$ cat src/rtl/mult8x8_seq_ctrl.sv
// Sequential 8x8 unsigned multiplier with a combined control FSM and datapath.
// The 16-bit product is built from four 4x4 partial products, one per clock.
// It also drives a 3-bit stage code to the 7-segment decoder: codes 0..3 show
// the active step, and code 3'b111 makes the decoder show "E".
module mult8x8_seq_ctrl (
  input  logic        clk,
  input  logic        rst_n,
  input  logic        start,
  input  logic [7:0]  dataa,
  input  logic [7:0]  datab,
  output logic [15:0] product,
  output logic        done,
  output logic        busy,
  output logic        err,
  output logic [2:0]  seg_sel
);

  // The 8x8 = 4 x (4x4) decomposition fixes the step count.
  localparam int STEPS = 4;
  localparam logic [1:0] LAST_STEP = 2'(STEPS - 1);

  typedef enum logic [1:0] {
    IDLE = 2'd0,
    CALC = 2'd1,
    DONE = 2'd2
  } state_t;

  state_t      r_state;
  logic [1:0]  r_count;
  logic [7:0]  r_a;
  logic [7:0]  r_b;
  logic [15:0] r_product;
  logic        r_done;
  logic        r_err;
  logic [2:0]  r_seg_sel;

  state_t      w_state_nxt;
  logic [1:0]  w_count_nxt;
  logic        w_err_nxt;
  logic [2:0]  w_seg_nxt;
  logic        w_accept;
  logic [3:0]  w_nib_a;
  logic [3:0]  w_nib_b;
  logic [7:0]  w_pp;
  logic [15:0] w_addend;

  // A start is accepted only outside CALC. In CALC it only flags an error.
  assign w_accept = start && (r_state != CALC);

  // Select the nibble pair for the current step and place the product at its weight.
  always_comb begin
    // NOTE: every signal written here gets a default first, so no latch is inferred.
    w_nib_a  = r_a[3:0];
    w_nib_b  = r_b[3:0];
    w_addend = '0;
    case (r_count)
      2'd0: begin w_nib_a = r_a[3:0]; w_nib_b = r_b[3:0]; end
      2'd1: begin w_nib_a = r_a[7:4]; w_nib_b = r_b[3:0]; end
      2'd2: begin w_nib_a = r_a[3:0]; w_nib_b = r_b[7:4]; end
      default: begin w_nib_a = r_a[7:4]; w_nib_b = r_b[7:4]; end
    endcase
    w_pp = {4'h0, w_nib_a} * {4'h0, w_nib_b};
    case (r_count)
      2'd0:    w_addend = {8'h00, w_pp};
      2'd1,
      2'd2:    w_addend = {4'h0, w_pp, 4'h0};
      default: w_addend = {w_pp, 8'h00};
    endcase
  end

  // Compute the next state, count and err. The stage code is derived from these
  // so that seg_sel changes on the same edge as the state.
  always_comb begin
    w_state_nxt = r_state;
    w_count_nxt = r_count;
    w_err_nxt   = r_err;
    case (r_state)
      IDLE, DONE: begin
        if (start) begin
          w_state_nxt = CALC;
          w_count_nxt = 2'd0;
          w_err_nxt   = 1'b0;
        end
      end
      CALC: begin
        if (start) w_err_nxt = 1'b1;
        if (r_count == LAST_STEP) begin
          w_state_nxt = DONE;
          w_count_nxt = 2'd0;
        end else begin
          w_count_nxt = r_count + 2'd1;
        end
      end
      default: begin
        w_state_nxt = IDLE;
        w_count_nxt = 2'd0;
      end
    endcase

    // The error display takes priority over the step display.
    if (w_err_nxt) begin
      w_seg_nxt = 3'b111;
    end else begin
      case (w_state_nxt)
        CALC:    w_seg_nxt = {1'b0, w_count_nxt};
        DONE:    w_seg_nxt = 3'b011;
        default: w_seg_nxt = 3'b000;
      endcase
    end
  end

  // Register the FSM, the operands, the accumulator and the outputs.
  // A reset clears everything at once, including any partial result.
  always_ff @(posedge clk or negedge rst_n) begin
    if (!rst_n) begin
      r_state   <= IDLE;
      r_count   <= 2'd0;
      r_a       <= 8'h00;
      r_b       <= 8'h00;
      r_product <= 16'h0000;
      r_done    <= 1'b0;
      r_err     <= 1'b0;
      r_seg_sel <= 3'b000;
    end else begin
      // NOTE: sequential state uses non-blocking assignments, so every register
      // in this block sees the values from before the edge.
      r_state   <= w_state_nxt;
      r_count   <= w_count_nxt;
      r_err     <= w_err_nxt;
      r_seg_sel <= w_seg_nxt;
      if (w_accept) begin
        r_a       <= dataa;
        r_b       <= datab;
        r_product <= 16'h0000;
        r_done    <= 1'b0;
      end else if (r_state == CALC) begin
        // The worst case is 0xFF * 0xFF = 0xFE01, so 16 bits cannot overflow.
        r_product <= r_product + w_addend;
        if (r_count == LAST_STEP) r_done <= 1'b1;
      end
    end
  end

  assign product = r_product;
  assign done    = r_done;
  assign busy    = (r_state == CALC);
  assign err     = r_err;
  assign seg_sel = r_seg_sel;

endmodule

$ cat config.mk
export PLATFORM = ihp-sg13g2
export DESIGN_NAME = mult8x8_seq_ctrl
export DESIGN_NICKNAME = d
export VERILOG_FILES = /design/src/rtl/mult8x8_seq_ctrl.sv
export SDC_FILE = /design/constraint.sdc
export NUM_CORES = 1
export LEC_CHECK = 0
export ABC_AREA = 0
export BUFFER_PORTS_ARGS = -buffer_cell sg13g2_buf_2
export CELL_PAD_IN_SITES_DETAIL_PLACEMENT = 0
export CELL_PAD_IN_SITES_GLOBAL_PLACEMENT = 1
export CORE_ASPECT_RATIO = 1.25
export CORE_MARGIN = 20
export CORE_UTILIZATION = 45
export CTS_CLUSTER_DIAMETER = 150
export CTS_CLUSTER_SIZE = 7
export DETAILED_ROUTE_END_ITERATION = 10
export GPL_TIMING_DRIVEN = 0
export MAX_ROUTING_LAYER = Metal4
export PLACE_DENSITY_LB_ADDON = 0.1
export RECOVER_POWER = 50
export SLEW_MARGIN = 5
export SYNTH_ARGS = -nofsm -noshare
export SYNTH_HDL_FRONTEND = slang
export SYNTH_SLANG_ARGS = --single-unit
$ cat constraint.sdc
create_clock -name clk -period 3.5 [get_ports clk]
set_input_delay 0.175 -clock clk [delete_from_list [all_inputs] [get_ports clk]]
set_output_delay 0.175 -clock clk [all_outputs]
set_load 0.005 [all_outputs]
==> results by group, run 1 <==
Timing
  • Fmax: 286.3 MHz
  • Layout Skew: 0.009534 ns
  • Slew margin rel.: 87.42%
  • Worst-margin pin slew: 0.3154 ns
  • Crit share post-route: 99.80%
  • Max-fanout violation count: 0
  • Unrepaired setup endpoints after global routing: yes
  • Final Hold Viols: 0
  • Max-slew violations: 0
  • Crit path time final: 3.493 ns
  • # setup viols final: 0

Clock network
  • Reg clk slew, reported paths: 0.04 ns
  • CTS H-tree lvls: 3
  • Worst-case clock buffer depth: 2
  • Hold_buf cts: 0
  • CTS Root Buffer Type: buf_4
  • CTS tree: done
  • CTS Sinks: 40
  • Clock latency on the worst-skew pair: 0.23 ns
  • Cts bufs inserted: 9

Layout
  • Fraction of layout cells with a size suffix above 1: 16.85%
  • ANT cells: 0
  • Commonest non-fill, non-tap cell in the layout: buf_1
  • Net count, final: 662
  • Commonest cells after routing, fill and taps aside: buf_1, o21ai_1, nand2_1
  • Area Overhead vs Synth: 26.30%
  • Design area: 8208 um2
  • Fillers: 808

Floorplan
  • I/O pin count: 41
  • Core box area: 13760 um2
  • DIE WIDTH: 147.5 um
  • Die area: 25720 um2
  • Die Height: 174.4 um
  • Tapcells: 0
  • Site row count: 34
  • Starting Density: 47.24%

Synthesis
  • Mapped cell area: 6499 um2
  • Synth Instances: 484
  • Distinct cells, synth: 35
  • Ranking of synthesized cells by area: dfrbpq_1, o21ai_1, mux2_1, nand2_1, nor2_1
  • Synthesized area per cell: 13.43 um2
  • Cell taking the most area after synthesis: dfrbpq_1
  • Most common flop cell mapped by yosys: dfrbpq_1
  • Seq/Total Area, Yosys: 30.15%
  • Mapped Nets: 503
  • Seq cells post-synth: 40
  • Post-synth top area share: 30.15%
  • Synth Warn #: 1

Detailed routing
  • WL/cell: 26.16 um
  • Router iterations before antenna repair: 5
  • DRC: 0
  • Drt total wl: 16770 um
  • Post-detailed-route via-to-cell ratio: 6.471
  • Vias: 4148
  • Post-route ant nets: 0
  • Initial DRC count: 262

Global routing
  • Initial antenna violation count: 0
  • First-pass GRT wire length: 24980 um
  • Total GRT Usage: 11.83%
  • Grt ovf: 0
  • Vias in the first global route: 3895
  • Largest net degree at the start of global routing: 9

Outcome
  • Status: finished clean

Worst hold path
  • Min-Delay Path Class: input port to register

Critical path
  • Worst-path maximum fanout: 8
  • CP required: 3.60 ns
  • Crit start category: register
  • Crit path kind: register to register
  • Arrival time at the worst endpoint: 3.59 ns
  • Critical path endpoint category: register
  • Most frequent CP cell: buf_1
  • Slowest cell on crit path: or4_1
  • Max incr delay on CP: 0.25 ns

Place
  • Post-DP HPWL: 12360 um
  • IO Port Bufs: 39
  • Placed Area: 7071 um2
  • RD Place Congestion: 0.5915

Flow run
  • Max cap viols: 0
==> worst paths after layout <==
path	from	end	slack, ns	cells past startpoint
worst min register to register	done	done	0.31	2
worst max register to register	r_count[0]	product[15]	0.007	26
max in group asynchronous	rst_n	r_a[7]	2.03	6
min in group asynchronous	rst_n	r_a[6]	0.19	1
worst min-delay path	datab[3]	r_b[3]	0.14	2
worst max-delay path	r_count[0]	product[15]	0.007	26
==> cell usage after synthesis (4+ instances only) <==
library cell and n:
nand3_1 14, nand2_1 49, and3_1 6, nor2_1 39, a221oi_1 8, and2_1 16, xor2_1 5, nor3_1 7
or2_1 11, a22oi_1 15, nand2b_1 18, buf_2 9, nor4_1 9, a21oi_1 26, mux2_1 27, buf_1 18
and4_1 4, o21ai_1 61, dfrbpq_1 40, nand3b_1 9, buf_4 4, a21o_1 18, inv_1 21, or3_1 4
nand4_1 11, nor2b_1 10, xnor2_1 12
==> per-stage QoR <==
stage | worst slack [ns] | setup TNS, ns | utilization (%) | hold slack (ns) | instances
floorplan | 0.4112 | 0 | - | 0.2720 | 484
global placement | -0.01627 | -0.01627 | 49.82 | 0.2951 | 523
detailed placement | -0.5856 | -2.102 | 51.40 | 0.3038 | 553
CTS | 0.0003908 | 0 | 56.57 | 0.1265 | 608
global route | -0.2106 | -0.6119 | 59.67 | 0.1114 | 641
finish | 0.007059 | 0 | 59.67 | 0.1416 | 641
==> worst max-delay path: cells and delay by family (launching register included) <==
family | cells | cell delay, ns
AND/OR/NAND/NOR | 9 | 1.28
AO/OA/AOI/OAI | 7 | 0.81
buffers and inverters | 8 | 0.76
multiplexers | 2 | 0.32
flip-flops | 1 | 0.21
==> sequential cells by signal, summed over array words and instances (netlist names) <==
name / flops
product: 16
r_count: 2
seg_sel: 2
err: 1
r_state: 2
r_b: 8
done: 1
r_a: 8
==> layout make-up <==
cell class | instances | area (um2) | area share [%]
Inverter | 21 | 114.3 | 1.393
Buffer | 27 | 335.7 | 4.089
Sequential cell | 40 | 1963 | 23.92
Multi-Input combinational cell | 389 | 4175 | 50.86
Clock buffer | 9 | 130.6 | 1.592
Timing Repair Buffer | 155 | 1490 | 18.15
==> routing by layer <==
layer / track usage, % / wire [um] / up-vias
Metal5: - / 0 / -
Metal4: 0.6728 / 1496 / 0
Metal3: 11.33 / 6162 / 212
Metal2: 23.64 / 9108 / 1883
Metal1: - / - / 2053
==> logic make-up after synthesis <==
group / count (synthesis) / synth area share, %
compound gates: 130 / 20.40
xor+xnor: 17 / 3.797
buf+inv: 55 / 7.678
flops: 40 / 30.15
mux: 28 / 7.845
simple gates: 214 / 30.13
==> repair_timing <==
action / 4_1_cts / 5_1_grt
gates resized for setup: 51 / 33
hold endpoints to repair: 0 / 0
endpoints found under the setup margin: 8 / 5
pin swaps: 38 / 48
setup buffers: 47 / 39
Power of run 1 is left out: the tool's default activity adds up to more than one toggle a clock period on the data nets, which glitch-free logic cannot reach.
==> run 2: changes to the inputs <==
- CORE_UTILIZATION: 45 -> 47
==> results by group, run 2 (same netlist as run 1, synthesis figures left out) <==
Timing
  • Max-slew violations: 0
  • Fmax: 287.0 MHz
  • Slew margin rel.: 86.56%
  • # setup viols final: 0
  • Max-fanout violation count: 0
  • Unrepaired setup endpoints after global routing: yes
  • Layout Skew: 0.006434 ns
  • Crit path time final: 3.485 ns
  • Final worst slack: 0.01511 ns
  • Worst-margin pin slew: 0.3369 ns
  • Final Hold Viols: 0
  • Crit share post-route: 99.57%
  • Setup TNS: 0 ns

Critical path
  • Arrival time at the worst endpoint: 3.59 ns
  • Slowest cell on crit path: a22oi_1
  • Critical path endpoint category: register
  • Worst path top cell family by delay: buffers and inverters
  • Crit path kind: register to register
  • Critical path startpoint: r_count[1]
  • Max incr delay on CP: 0.22 ns
  • Most frequent CP cell: buf_1
  • Worst path bufs/invs: 17
  • R2r startpoint: r_count[1]
  • CP required: 3.61 ns
  • Crit start category: register
  • Worst-path maximum fanout: 8

Place
  • Pre-CTS setup slack: -0.5789 ns
  • IO Port Bufs: 39
  • DP Cell Count: 555
  • Placed Area: 7085 um2
  • Post-DP HPWL: 12510 um
  • RD Place Congestion: 0.6134

Worst hold path
  • Min-Delay Path Class: input port to register
  • Min-delay src: dataa[7]

Global routing
  • Total GRT Usage: 12.61%
  • Grt ovf: 0
  • Initial antenna violation count: 0
  • First-pass GRT wire length: 25120 um
  • Largest net degree at the start of global routing: 9
  • Vias in the first global route: 3840

Clock network
  • Reg clk slew, reported paths: 0.05 ns
  • CTS tree: done
  • CTS Root Buffer Type: buf_4
  • Hold_buf cts: 0
  • Clock latency on the worst-skew pair: 0.23 ns
  • Worst-case clock buffer depth: 2
  • Cts bufs inserted: 9
  • CTS H-tree lvls: 3
  • CTS Sinks: 40

Floorplan
  • Die area: 24890 um2
  • I/O pin count: 41
  • DIE WIDTH: 145.2 um
  • Site row count: 34
  • Die Height: 171.5 um
  • Tapcells: 0
  • Core box area: 13450 um2
  • Starting Density: 48.33%

Detailed routing
  • Drt total wl: 16680 um
  • Post-detailed-route via-to-cell ratio: 6.569
  • Router iterations before antenna repair: 4
  • WL/cell: 26.27 um
  • WL Metal2: 9171 um
  • Metal3 wire len: 6015 um
  • Wire length on Metal4: 1492 um
  • Initial DRC count: 261
  • DRC: 0
  • Vias: 4171
  • Post-route ant nets: 0
  • Max Used Layer: Metal4

Layout
  • Post-Layout Cell Count: 635
  • Commonest non-fill, non-tap cell in the layout: buf_1
  • Area Overhead vs Synth: 23.73%
  • Net count, final: 656
  • Largest register FFs: 16
  • ANT cells: 0
  • Design area: 8041 um2
  • Fraction of layout cells with a size suffix above 1: 15.12%
  • Commonest cells after routing, fill and taps aside: buf_1, o21ai_1, nand2_1

Flow run
  • Max cap viols: 0

Outcome
  • Status: finished clean
==> run 2: changes by cell type in the layout (fill, tap and decap cells not counted), sizes merged <==
cell	change
buf	-6
==> run 2: final cells by class <==
| class | count | area [um2] |
|---|---|---|
| fill | 790 | 5407 |
| multi-input combinational | 389 | 4164 |
| sequential | 40 | 1963 |
| timing repair buffer | 146 | 1326 |
| buffer | 30 | 342.9 |
| clock buffer | 9 | 130.6 |
| inverter | 21 | 114.3 |
==> run 2: worst paths after layout <==
path | end | slack, ns | depth (start not counted)
max | product[10] | 0.02 | 32
min | r_a[7] | 0.14 | 2
max reg2reg | product[10] | 0.02 | 32
min reg2reg | done | 0.31 | 2
max in group asynchronous | r_a[4] | 2.63 | 4
min in group asynchronous | r_a[6] | 0.35 | 2
==> run 2: what timing repair did <==
action / 4_1_cts / 5_1_grt
pin swaps: 34 / 33
hold endpoints to repair: 0 / 0
setup endpoints to repair: 8 / 5
gates resized for setup: 52 / 19
setup buffers: 40 / 35
==> run 2: metrics by stage <==
stage | hold WS, ns | util (%)
2_1_floorplan | 0.2720 | -
3_3_place_gp | 0.2915 | 50.96
3_5_place_dp | 0.2988 | 52.68
4_1_cts | 0.1259 | 57.60
5_1_grt | 0.1113 | 59.79
6_report | 0.1355 | 59.79
==> run 2: worst reg2reg max path, delay by kind of cell (launching register included) <==
family,cells,stage delay (ns)
AOI/OAI and AO/OA,6,0.84
buffers and inverters,17,1.29
muxes,2,0.32
and+or+nand+nor,6,0.57
xor gates and xnor gates,1,0.12
DFF,1,0.20
==> run 2: per-layer routing <==
| metal | GRT usage (%) | vias to the layer above |
|---|---|---|
| Metal1 | - | 2035 |
| Metal2 | 26.62 | 1926 |
| Metal3 | 11.26 | 210 |
| Metal4 | 0.4596 | 0 |
| Metal5 | - | - |
Power of run 2 is left out for the same reason.
